**src/rtl/intctl.sv**
```systemverilog
// -----------------------------------------------------------------------------
// intctl -- interrupt controller feeding the sequencer's single INTRQ input.
//
// Collects NLINES asynchronous interrupt sources and turns them into one
// registered request plus a vector. Each line gets a synchroniser, edge or
// level capture, an enable bit and a fixed priority (line 0 highest). The
// sequencer acknowledges with a one-cycle ACK, which latches the winning
// vector. It ends the service routine with a one-cycle EOI.
//
// Optional build macro: INTCTL_NEST_EN
//   defined   : in-service register plus priority mask. Only a strictly
//               higher-priority line may interrupt a line that is in service.
//               EOI retires the highest-priority in-service line.
//   undefined : no in-service register. o_inserv reads 0 and i_eoi is ignored.
//               Nesting is left to the sequencer's own interrupt-enable bit.
//
// Ports
//   i_clk        system clock, rising edge
//   i_rst_n      asynchronous active-low reset
//   i_irq_in     raw interrupt sources, active-high, asynchronous
//   i_en_we      enable register write strobe
//   i_en_wd      enable register write data
//   i_ack        sequencer acknowledge pulse (latches vector)
//   i_eoi        sequencer end-of-interrupt pulse
//   o_intrq      registered interrupt request to the sequencer
//   o_vector     {spurious, line[2:0]} latched at ACK
//   o_pending    pending register (status)
//   o_inserv     in-service register (status)
// -----------------------------------------------------------------------------
module intctl #(
    parameter int          NLINES      = 8,
    parameter int          SYNC_STAGES = 2,
    parameter logic [7:0]  EDGE_LINES  = 8'hFF
) (
    input  logic              i_clk,
    input  logic              i_rst_n,
    input  logic [NLINES-1:0] i_irq_in,
    input  logic              i_en_we,
    input  logic [NLINES-1:0] i_en_wd,
    input  logic              i_ack,
    input  logic              i_eoi,
    output logic              o_intrq,
    output logic [3:0]        o_vector,
    output logic [NLINES-1:0] o_pending,
    output logic [NLINES-1:0] o_inserv
);

    localparam logic [NLINES-1:0] EDGE_MASK    = EDGE_LINES[NLINES-1:0];
    localparam logic [3:0]        VEC_SPURIOUS = 4'b1000;

    // Synchroniser chain: r_sync[0] faces the pins, the last stage is "s".
    logic [NLINES-1:0] r_sync [SYNC_STAGES];

    logic [NLINES-1:0] r_prev;
    logic [NLINES-1:0] r_pending;
    logic [NLINES-1:0] r_enable;
    logic              r_intrq;
    logic [3:0]        r_vector;

    logic [NLINES-1:0] w_s;
    logic [NLINES-1:0] w_rise;
    logic [NLINES-1:0] w_inserv;
    logic [NLINES-1:0] w_eligible;
    logic [NLINES-1:0] w_win_oh;
    logic [2:0]        w_win_idx;
    logic              w_any;
    logic              w_take;
    logic [NLINES-1:0] w_pending_nxt;

    // -------------------------------------------------------------------------
    // Input synchronisers
    // -------------------------------------------------------------------------
    always_ff @(posedge i_clk or negedge i_rst_n) begin
        if (!i_rst_n) begin
            for (int k = 0; k < SYNC_STAGES; k++) begin
                r_sync[k] <= '0;
            end
        end else begin
            r_sync[0] <= i_irq_in;
            for (int k = 1; k < SYNC_STAGES; k++) begin
                r_sync[k] <= r_sync[k-1];
            end
        end
    end

    assign w_s    = r_sync[SYNC_STAGES-1];
    assign w_rise = w_s & ~r_prev;

    // -------------------------------------------------------------------------
    // Eligibility: an in-service line masks itself and every lower-priority
    // line. Without nesting support w_inserv is constant zero, so this reduces
    // to pending & enable.
    // -------------------------------------------------------------------------
    always_comb begin
        logic v_blocked;
        v_blocked  = 1'b0;
        w_eligible = '0;
        for (int i = 0; i < NLINES; i++) begin
            v_blocked     = v_blocked | w_inserv[i];
            w_eligible[i] = r_pending[i] & r_enable[i] & ~v_blocked;
        end
    end

    // Fixed priority: scan from the top so the lowest eligible index wins.
    always_comb begin
        w_win_idx = '0;
        w_win_oh  = '0;
        for (int i = NLINES - 1; i >= 0; i--) begin
            if (w_eligible[i]) begin
                w_win_idx   = 3'(i);
                w_win_oh    = '0;
                w_win_oh[i] = 1'b1;
            end
        end
    end

    assign w_any  = |w_eligible;
    assign w_take = i_ack & w_any;

    // Edge lines hold until acknowledged. A fresh edge in the ACK cycle keeps
    // the bit set so that the edge is not lost. Level lines simply follow s.
    always_comb begin
        w_pending_nxt = r_pending;
        for (int i = 0; i < NLINES; i++) begin
            if (EDGE_MASK[i]) begin
                w_pending_nxt[i] = (r_pending[i] & ~(w_take & w_win_oh[i])) | w_rise[i];
            end else begin
                w_pending_nxt[i] = w_s[i];
            end
        end
    end

    // -------------------------------------------------------------------------
    // Main state
    // -------------------------------------------------------------------------
    always_ff @(posedge i_clk or negedge i_rst_n) begin
        if (!i_rst_n) begin
            r_prev    <= '0;
            r_pending <= '0;
            r_enable  <= '0;
            r_intrq   <= 1'b0;
            r_vector  <= VEC_SPURIOUS;
        end else begin
            r_prev    <= w_s;
            r_pending <= w_pending_nxt;
            if (i_en_we) begin
                r_enable <= i_en_wd;
            end
            // The request drops for one cycle after ACK so that the sequencer
            // never sees a stale request from the line it just took.
            r_intrq <= w_any & ~i_ack;
            if (i_ack) begin
                // A withdrawn request still gets a vector, marked spurious.
                r_vector <= w_any ? {1'b0, w_win_idx} : VEC_SPURIOUS;
            end
        end
    end

    // -------------------------------------------------------------------------
    // In-service tracking
    // -------------------------------------------------------------------------
`ifdef INTCTL_NEST_EN
    logic [NLINES-1:0] r_inserv;
    logic [NLINES-1:0] w_eoi_clr;

    // EOI retires the lowest set bit. That bit is the most recently nested
    // and highest-priority routine. x & (~x + 1) isolates it.
    assign w_eoi_clr = i_eoi ? (r_inserv & (~r_inserv + NLINES'(1))) : '0;

    // A winner always has a lower index than every in-service bit, so the set
    // and clear below never collide on the same bit.
    always_ff @(posedge i_clk or negedge i_rst_n) begin
        if (!i_rst_n) begin
            r_inserv <= '0;
        end else begin
            r_inserv <= (r_inserv & ~w_eoi_clr) | (w_take ? w_win_oh : '0);
        end
    end

    assign w_inserv = r_inserv;
`else
    logic w_unused;
    assign w_unused = i_eoi;
    assign w_inserv = '0;
`endif

    assign o_intrq   = r_intrq;
    assign o_vector  = r_vector;
    assign o_pending = r_pending;
    assign o_inserv  = w_inserv;

endmodule

```
**config.mk**
```make
export PLATFORM = asap7
export DESIGN_NAME = intctl
export DESIGN_NICKNAME = d
export VERILOG_FILES = /design/src/rtl/intctl.sv
export SDC_FILE = /design/constraint.sdc
export NUM_CORES = 1
export LEC_CHECK = 0
export BUFFER_PORTS_ARGS = -buffer_cell BUFx2_ASAP7_75t_R
export CORE_UTILIZATION = 49
export CORNER = WC
export DETAILED_ROUTE_END_ITERATION = 16
export MAX_ROUTING_LAYER = M5
export PLACE_DENSITY = 0.76
export SLEW_MARGIN = 20
export SYNTH_ARGS = -nofsm -noshare
export SYNTH_HDL_FRONTEND = slang
export SYNTH_SLANG_ARGS = --single-unit
```
**constraint.sdc**
```tcl
# times in ps, capacitances in fF
create_clock -name i_clk -period 960 [get_ports i_clk]
set_input_delay 48 -clock i_clk [delete_from_list [all_inputs] [get_ports i_clk]]
set_output_delay 48 -clock i_clk [all_outputs]
set_load 3 [all_outputs]
```
== Word level (Yosys, flattened, before mapping) ==
Index checks and enable logic that the tools add are counted.

* Register bits after elaboration: 45
* Input bits: 21
* Output and inout bits: 21
* Word-level logic and storage cells: 70

* Muxes and demuxes: 17
* Bitwise operators: 45
* Reduce and logical (&&, ||, !) cells: 1

{| class="wikitable"
|+ Operator list
! cell !! number
|-
| two-way mux 8 bit || 8
|-
| bitwise AND 1 bit || 26
|-
| two-way mux 3 bit || 8
|-
| inverter 1 bit || 9
|-
| bitwise AND 8 bit || 1
|-
| inverter 8 bit || 1
|-
| OR 1 bit || 8
|-
| OR reduction 8 bit || 1
|-
| two-way mux 4 bit || 1
|}

== Longest topological paths before layout ==
Gate-level depths: netlist (run 1).

* Depth in word-level cells: 13
* Depth in mapped cells: 4
* Mapped depth without buffers: 3

== Worst setup path after synthesis (run 1) ==
No wires, ideal clock.

* Kind: register to register
* From: register r_enable[2]
* To: register r_pending[1] (netlist: o_pending[1])
* Library setup time: 34.6 ps
* Data arrival time: 282.4 ps
* Data required time: 925.4 ps
* Setup slack: 642.9 ps
* Cell stages (with the launch flop): 4
* Buffers on the path: 0
* Period minus slack after synthesis: 317.1 ps
* Cells stage by stage: DFFASRHQNx1 -> OA222x2 -> AND4x2 -> OA31x2

* Word-level cells in the longest chain between the ends: 8
* Elaborated cells on any way between the ends: 10
* Those cells by class: mux: 3; bitwise: 6; reduce/logical: 1

{| class="wikitable"
|+ Ends and longest elaborated chain
! element !! RTL line !! text
|-
| start: declaration || 56 || <nowiki>logic [NLINES-1:0] r_enable;</nowiki>
|-
| start signal: assignment || 147 || <nowiki>r_enable <= i_en_wd;</nowiki>
|-
| bitwise AND 1 bit (*) || 100 || <nowiki>w_eligible[i] = r_pending[i] & r_enable[i] & ~v_blocked;</nowiki>
|-
| two-way mux 8 bit (3 in a row) || 109 || <nowiki>if (w_eligible[i]) begin</nowiki>
|-
| bitwise AND 1 bit (*) || 126 || <nowiki>w_pending_nxt[i] = (r_pending[i] & ~(w_take & w_win_oh[i])) | w_rise[i];</nowiki>
|-
| inverter 1 bit (*) || 126 ||
|-
| bitwise AND 1 bit (*) || 126 ||
|-
| OR 1 bit (*) || 126 ||
|-
| named net w_pending_nxt[1] || 68 || <nowiki>logic [NLINES-1:0] w_pending_nxt;</nowiki>
|-
| end signal: assignment || 145 || <nowiki>r_pending <= w_pending_nxt;</nowiki>
|-
| end: declaration || 55 || <nowiki>logic [NLINES-1:0] r_pending;</nowiki>
|}

Mark *: on every way through the listed nets, which the timed path passes. The rest lies on a longest branch.
A chain may end at the register's enable or synchronous reset.

== Worst setup path in the final report (run 1) ==
* From: register r_enable[2]
* To: register r_pending[2] (netlist: o_pending[2])

Same word-level chain as after synthesis.

==> results of run 1 <==
layout make-up:
type / instances / area (sq um) / area share
Clock inverter: 2 / 0.1604 / 0.004659
Clock buffer: 6 / 0.5395 / 0.01567
Timing Repair Buffer: 57 / 4.155 / 0.1207
Multi-Input combinational cell: 59 / 6.882 / 0.1999
Tie cell: 53 / 2.318 / 0.06734
Tap cell: 52 / 1.516 / 0.04405
Inverter: 41 / 1.793 / 0.05210
Sequential cell: 45 / 17.06 / 0.4956
cell usage in the layout (no fill, tap or decap), drive strengths merged:
master / synthesis / layout
AND2: 6 / 6
AND3: 1 / 1
AND4: 2 / 2
AND5: 2 / 2
AO21: 13 / 13
AO221: 2 / 2
AO31: 1 / 1
AO32: 1 / 1
BUF: 10 / 63
DFFASRHQN: 45 / 45
INV: 41 / 43
NAND2: 2 / 2
NAND3: 1 / 1
NOR2: 5 / 5
OA21: 4 / 4
OA22: 3 / 3
OA222: 2 / 2
OA31: 3 / 3
OAI21: 1 / 1
OAI22: 7 / 7
OR2: 3 / 3
TIEHI: 1 / 45
TIELO: 1 / 8
worst register-to-register path, stage by stage (launching register included):
cell and delay [ps]:
DFFASRHQNx1 122, OA222x2 82, AND4x2 72, OA31x2 49
state kept, by name, summed over array words and instances, names as in the netlist:
name and flops:
o_pending 8, r_enable 8, r_prev 8, r_sync 8, w_s 8, o_vector 4, o_intrq 1
routing by layer:
layer  part of all wire  vias up  track usage
M1                    -      649            -
M2                 0.37      895       0.1342
M3                 0.51       82       0.1281
M4                0.071       30      0.02203
M5                0.046        0      0.02301
M6                    0        0            -
M7                    0        -            -
logic make-up after synthesis:
kind of cell | count (synthesis) | share of synthesized area
AOI/OAI and AO/OA | 37 | 0.1796
buffers and inverters | 51 | 0.09500
DFF | 45 | 0.6425
other | 2 | 0.003295
and+or+nand+nor | 22 | 0.07963
worst min-delay path by stage:
stage                        to  slack, ps  cells past startpoint
floorplan           o_vector[3]          5                      0
global placement     r_sync[15]         55                      1
detailed placement    r_sync[8]         55                      1
CTS                 r_enable[2]          2                      2
global route         r_sync[11]        0.2                      3
finish               r_sync[11]          8                      3
per-stage QoR:
step,instances,setup slack (ps),total power (uW),hold slack (ps)
6_report,315,616.4,83.17,7.542
2_1_floorplan,208,642.9,56.94,5.158
4_1_cts,314,617.4,83.62,2.144
5_1_grt,315,610.8,86.01,0.2345
3_5_place_dp,283,621.5,61.88,54.88
3_3_place_gp,283,621.2,61.62,54.70
power by group through the flow:
| stage | clock (uW) | combinational (uW) | sequential [uW] |
|---|---|---|---|
| after CTS | 21.6 | 19.3 | 42.7 |
| final | 21.1 | 19.3 | 42.7 |
| after global routing | 22.6 | 20.4 | 43.1 |
| after detailed placement | 0 | 18.0 | 43.8 |
| after global placement | 0 | 17.9 | 43.7 |
| after floorplan | 0 | 13.6 | 43.3 |
==> results.json, run 1 <==
{
  "worstPathMaxFanout": 6,
  "vias": 1656,
  "dr_wl_m3_um": 210,
  "synth-seq-area-share": 0.6425,
  "switching_power_uw": 26.81,
  "timing.critical_path.slowest_stage_cell": "DFFASRHQNx1",
  "avgViaCountPerCell": 5.257,
  "tightest_slew_ps": 231.2,
  "io-pin-count": 42,
  "cp.depth": 3,
  "diodes": 0,
  "synth_top_area_share": 0.6425,
  "ys_seq_elements": 45,
  "yosys.area.top_type": "DFFASRHQNx1",
  "timing.rr.end": "o_pending[2]",
  "clkPwrFrac": 0.254,
  "synth_most_common_cell": "DFFASRHQNx1",
  "initial_core_util": 0.5188,
  "htreeDepth": 2,
  "gr-total-overflow": 0,
  "cts_root_buf": "BUFx2",
  "ys.flop_type": "DFFASRHQNx1",
  "power.internal_uw": 56.09,
  "synthDistinctLibCells": 23,
  "die_x_um": 9.360,
  "place.gp.congestion": 0.5281,
  "drive_above_1_share": 0.3384,
  "leakage_uw": 0.2691,
  "first_pass_iters": 3,
  "clk_pin_slew_ps": 61,
  "clock_path_buffers": 2,
  "dieArea_sq_um": 87.61,
  "wl_m4_um": 29,
  "cp-start-kind": "flip-flop",
  "crit_path_start": "r_enable[2]",
  "grt_pass1_wl_um": 703,
  "final_util": 0.6727,
  "core_area_sq_um": 51.18,
  "path_delay_family": "compound AO/OA/AOI/OAI gates",
  "synth.cell_area_sq_um": 26.55,
  "endpoint": "o_pending[2]",
  "hold_viol_final": 0,
  "tritoncts": "built",
  "placed_area_sq_um": 31.97,
  "synth_area_leaders": "DFFASRHQNx1 (64%), INVx1 (6.8%), AO21x1 (4.3%)",
  "reg2reg_slack_ps": 616,
  "final.period_utilization": 0.3579,
  "wl_um": 409,
  "path_buf_inv": 0,
  "skew_ps": 8.697,
  "worstPathArrival_ps": 405,
  "worstPathRequired_ps": 1022,
  "status": "finished clean",
  "clock_sinks": 45,
  "fmax_mhz": 2910,
  "syn_avg_cell_area_sq_um": 0.1691,
  "drv_slew": 0,
  "critPathCaptureType": "flip-flop",
  "drtAntennaViolNets": 0,
  "ir_drop_v": 0.0007432,
  "synthArstFlopShare": 1.000,
  "powerDensity_nw_per_um2": 2416,
  "dp_hpwl_um": 309.1,
  "slew_headroom": 0.2774,
  "path_class": "flip-flop to flip-flop",
  "wl_per_cell_um": 1.298,
  "r2r-start": "r_enable[2]",
  "switching_share": 0.3223,
  "grt_usage": 0.08187,
  "drt-m2-wl_um": 150,
  "port_buffers": 32,
  "pwr-share-seq": 0.514,
  "cp_cell_sequence": "OA222x2 > AND4x2 > OA31x2",
  "cts_buffers": 5,
  "grt_start_max_net_pins": 36,
  "worstSkewPairLatency_ps": 81,
  "dieHeight_um": 9.360,
  "maxCapViolCount": 0,
  "rr_worst_depth": 3,
  "rsz0062_at_grt": "no",
  "drtIter0Drc": 15,
  "pwr-share-comb": 0.232,
  "cts_resized": 0,
  "tns_ps": 0,
  "report.final.setup_viol": 0,
  "synthTopCellsByCount": "DFFASRHQNx1 (45), INVx1 (41), AO21x1 (13)",
  "fp-row-count": 26,
  "hp-start": "i_irq_in[3]",
  "nFillCells": 302,
  "finalNetCount": 283,
  "cts_setup_buffers": 0,
  "synthCells": 157,
  "slowest_delay_ps": 122,
  "period_minus_slack_ps": 343.6,
  "synth_warnings": 1,
  "hold_class": "primary input to flip-flop",
  "cts-hold-fix-buffers": 23,
  "drc_errors": 0,
  "syn2layout_area_growth_pct": 29.65,
  "first_global_vias": 1599,
  "fin_area_sq_um": 34.42
}
No activity file was read; power rests on OpenSTA's default activity.
==> run 2, diff against run 1 <==
Settings changed: ABC_AREA from default to 1, PLACE_DENSITY 0.76 to 0.79.
Clock period 960 ps to 290 ps, I/O delays scaled along.
==> run 2 against run 1 <==
The run now ends with setup timing unresolved. Die area is 3.4% higher. Power grew to 3.7 times the previous value. Count of clock-buffer cells in the layout is 1 higher. Routed wire length is 18% higher. Design area is 19% higher. Sequential share of layout area is 8.0 points lower. Sequential power grew to 3.3 times the previous value. Flip-flop and latch count stayed put. Synthesized area is 4.3% higher. Synthesized cell count is 8.9% higher. Largest power group unchanged. Highest routed layer unchanged.
==> results.json, run 2 <==
{
  "dieArea_sq_um": 90.55,
  "status": "finished, violations left",
  "clk_pin_slew_ps": 60,
  "grt_usage": 0.09209,
  "final.period_utilization": 1.061,
  "ir_drop_v": 0.002374,
  "final_common_cell": "BUFx2",
  "synth_most_common_cell": "DFFASRHQNx1",
  "period_minus_slack_ps": 307.7,
  "switching_share": 0.3388,
  "maxCapViolCount": 0,
  "hold_viol_final": 0,
  "cts_root_buf": "BUFx2",
  "place.gp.congestion": 0.5160,
  "critPathCaptureType": "flip-flop",
  "wl_um": 483,
  "report.final.setup_viol": 13,
  "pwr-share-seq": 0.452,
  "gr-usage-m3": 0.1486,
  "path_class": "flip-flop to flip-flop",
  "dieHeight_um": 9.516,
  "multi_input_area_sq_um": 8.092,
  "dp_slack_ps": -0.8673,
  "leakage_uw": 0.3675,
  "ys.flop_type": "DFFASRHQNx1",
  "fp-row-count": 27,
  "rr_worst_depth": 6,
  "drive_above_1_share": 0.4493,
  "layout_setup_ws_ps": -17.69,
  "slew_headroom": 0.6547,
  "htreeDepth": 2,
  "worstPathArrival_ps": 359,
  "r2r-start": "o_pending[0]",
  "gr-total-overflow": 0,
  "drtIter0Drc": 23,
  "dp_hpwl_um": 327.7,
  "final_cell_mix": "BUFx2 (120), DFFASRHQNx1 (45), TIEHIx1 (45)",
  "switching_power_uw": 104.1,
  "holdPathStages": 3,
  "synth_warnings": 1,
  "hold_ws_ps": 16.37,
  "first_global_vias": 1932,
  "synth-seq-area-share": 0.6161,
  "pwr-share-comb": 0.318,
  "final_util": 0.7558,
  "violations": "setup timing",
  "grt_start_max_net_pins": 34,
  "ys_seq_elements": 45,
  "register_area_sq_um": 17.06,
  "syn2layout_area_growth_pct": 48.29,
  "powerDensity_nw_per_um2": 7486,
  "synth_area_leaders": "DFFASRHQNx1 (62%), OAI21x1 (7.2%), INVx1 (6.0%)",
  "drtAntennaViolNets": 0,
  "yosys.area.top_type": "DFFASRHQNx1",
  "worstPathMaxFanout": 3,
  "finalNetCount": 365,
  "drc_errors": 0,
  "globalRoutem4Util": 0.02297,
  "power.internal_uw": 202.8,
  "synth.cell_area_sq_um": 27.69,
  "tightest_slew_ps": 110.5,
  "nFillCells": 267,
  "synth_top_area_share": 0.6161,
  "rsz0062_at_grt": "yes",
  "first_pass_iters": 2,
  "clock_path_buffers": 2,
  "synthCells": 171,
  "post-place-cells": 319,
  "hold_class": "primary input to flip-flop",
  "worstPathRequired_ps": 342,
  "fmax_mhz": 3250,
  "cp-start-kind": "flip-flop",
  "avgViaCountPerCell": 4.987,
  "clock_sinks": 45,
  "skew_ps": 9.023,
  "tns_ps": -128.8,
  "synthArstFlopShare": 1.000,
  "tritoncts": "built",
  "vias": 1990,
  "reg2reg_slack_ps": -18,
  "cts_buffers": 5,
  "clkPwrFrac": 0.230,
  "worstSkewPairLatency_ps": 81,
  "die_x_um": 9.516,
  "timing.rr.end": "o_pending[6]",
  "drv_slew": 0,
  "use_m2": 0.1430,
  "synthDistinctLibCells": 21,
  "initial_core_util": 0.5097,
  "min_to": "r_enable[6]",
  "wl_per_cell_um": 1.211,
  "hp-start": "i_en_we",
  "synthTopCellsByCount": "DFFASRHQNx1 (45), INVx1 (38), OAI21x1 (17)",
  "grt_pass1_wl_um": 806,
  "finalNonFillerCells": 399,
  "grt_busiest_layer": "M3",
  "core_area_sq_um": 54.33,
  "io-pin-count": 42,
  "syn_avg_cell_area_sq_um": 0.1619,
  "port_buffers": 32,
  "diodes": 0
}
-- run 2: cell count changes in the layout (fill, tap and decap cells not counted), sizes merged, moves of 5 or more --
cell,previous run,this run
BUF,63,133
NOR2,5,23
OAI21,1,17
NAND2,2,9
OAI22,7,1
AND2,6,1
-- run 2: timing repair --
item / CTS / global route
resized for setup: 9 / 5
endpoints found under the setup margin: 16 / 20
setup buffers: 6 / 3
cloned: 0 / 0
endpoints found under the hold margin: 32 / 1
hold buffers: 62 / 1
pin swaps: 0 / 2
-- run 2: routing by layer --
metal | vias to the layer above | part of all wire | routed length, um
M7 | - | 0 | 0
M6 | 0 | 0 | 0
M5 | 0 | 0.052 | 25
M4 | 27 | 0.095 | 46
M3 | 100 | 0.51 | 248
M2 | 1067 | 0.34 | 162
M1 | 796 | - | -
-- run 2: cells by family after synthesis --
kind of cell	after synthesis	share of synthesized area
buffers and inverters	50	0.09268
flip-flops	45	0.6161
AND/OR/NAND/NOR	42	0.1638
AO/OA/AOI/OAI	32	0.1243
other	2	0.003160
-- run 2: worst max path at each step --
stage,start,to
after floorplan,r_enable[4],o_pending[3]
after global placement,o_pending[5],o_pending[3]
after detailed placement,o_pending[5],o_pending[3]
after CTS,o_pending[0],o_pending[6]
after global routing,o_pending[0],o_pending[6]
final,o_pending[0],o_pending[6]
-- run 2: metrics by stage --
stage,power [uW],instance area [sq um]
detailed placement,220.9,34.82
finish,307.4,41.06
floorplan,196.8,30.03
global route,317.3,41.06
global placement,219.6,34.82
CTS,306.0,40.69
-- run 2: layout make-up --
class,instances,area share
Sequential cell,45,0.4155
Inverter,39,0.04297
Tap cell,54,0.03835
Clock inverter,1,0.001776
Tie cell,53,0.05646
Multi-Input combinational cell,74,0.1971
Clock buffer,7,0.01491
Timing Repair Buffer,126,0.2330
-- run 2: power by group through the flow --
| stage | Combinational, uW | Sequential (uW) | Clock, uW |
|---|---|---|---|
| 2_1_floorplan | 53.5 | 143 | 0 |
| 3_3_place_gp | 77.2 | 142 | 0 |
| 3_5_place_dp | 78.2 | 143 | 0 |
| 4_1_cts | 95.3 | 139 | 71.9 |
| 5_1_grt | 103 | 140 | 74.8 |
| 6_report | 97.7 | 139 | 70.7 |
-- run 2: critical path, stage by stage (launching register included) --
cell and delay (ps):
DFFASRHQNx1 106, BUFx3 39, NOR2x2 24, NOR2x2 29, NAND3x1 37, OAI21x1 28
OAI21x1 15
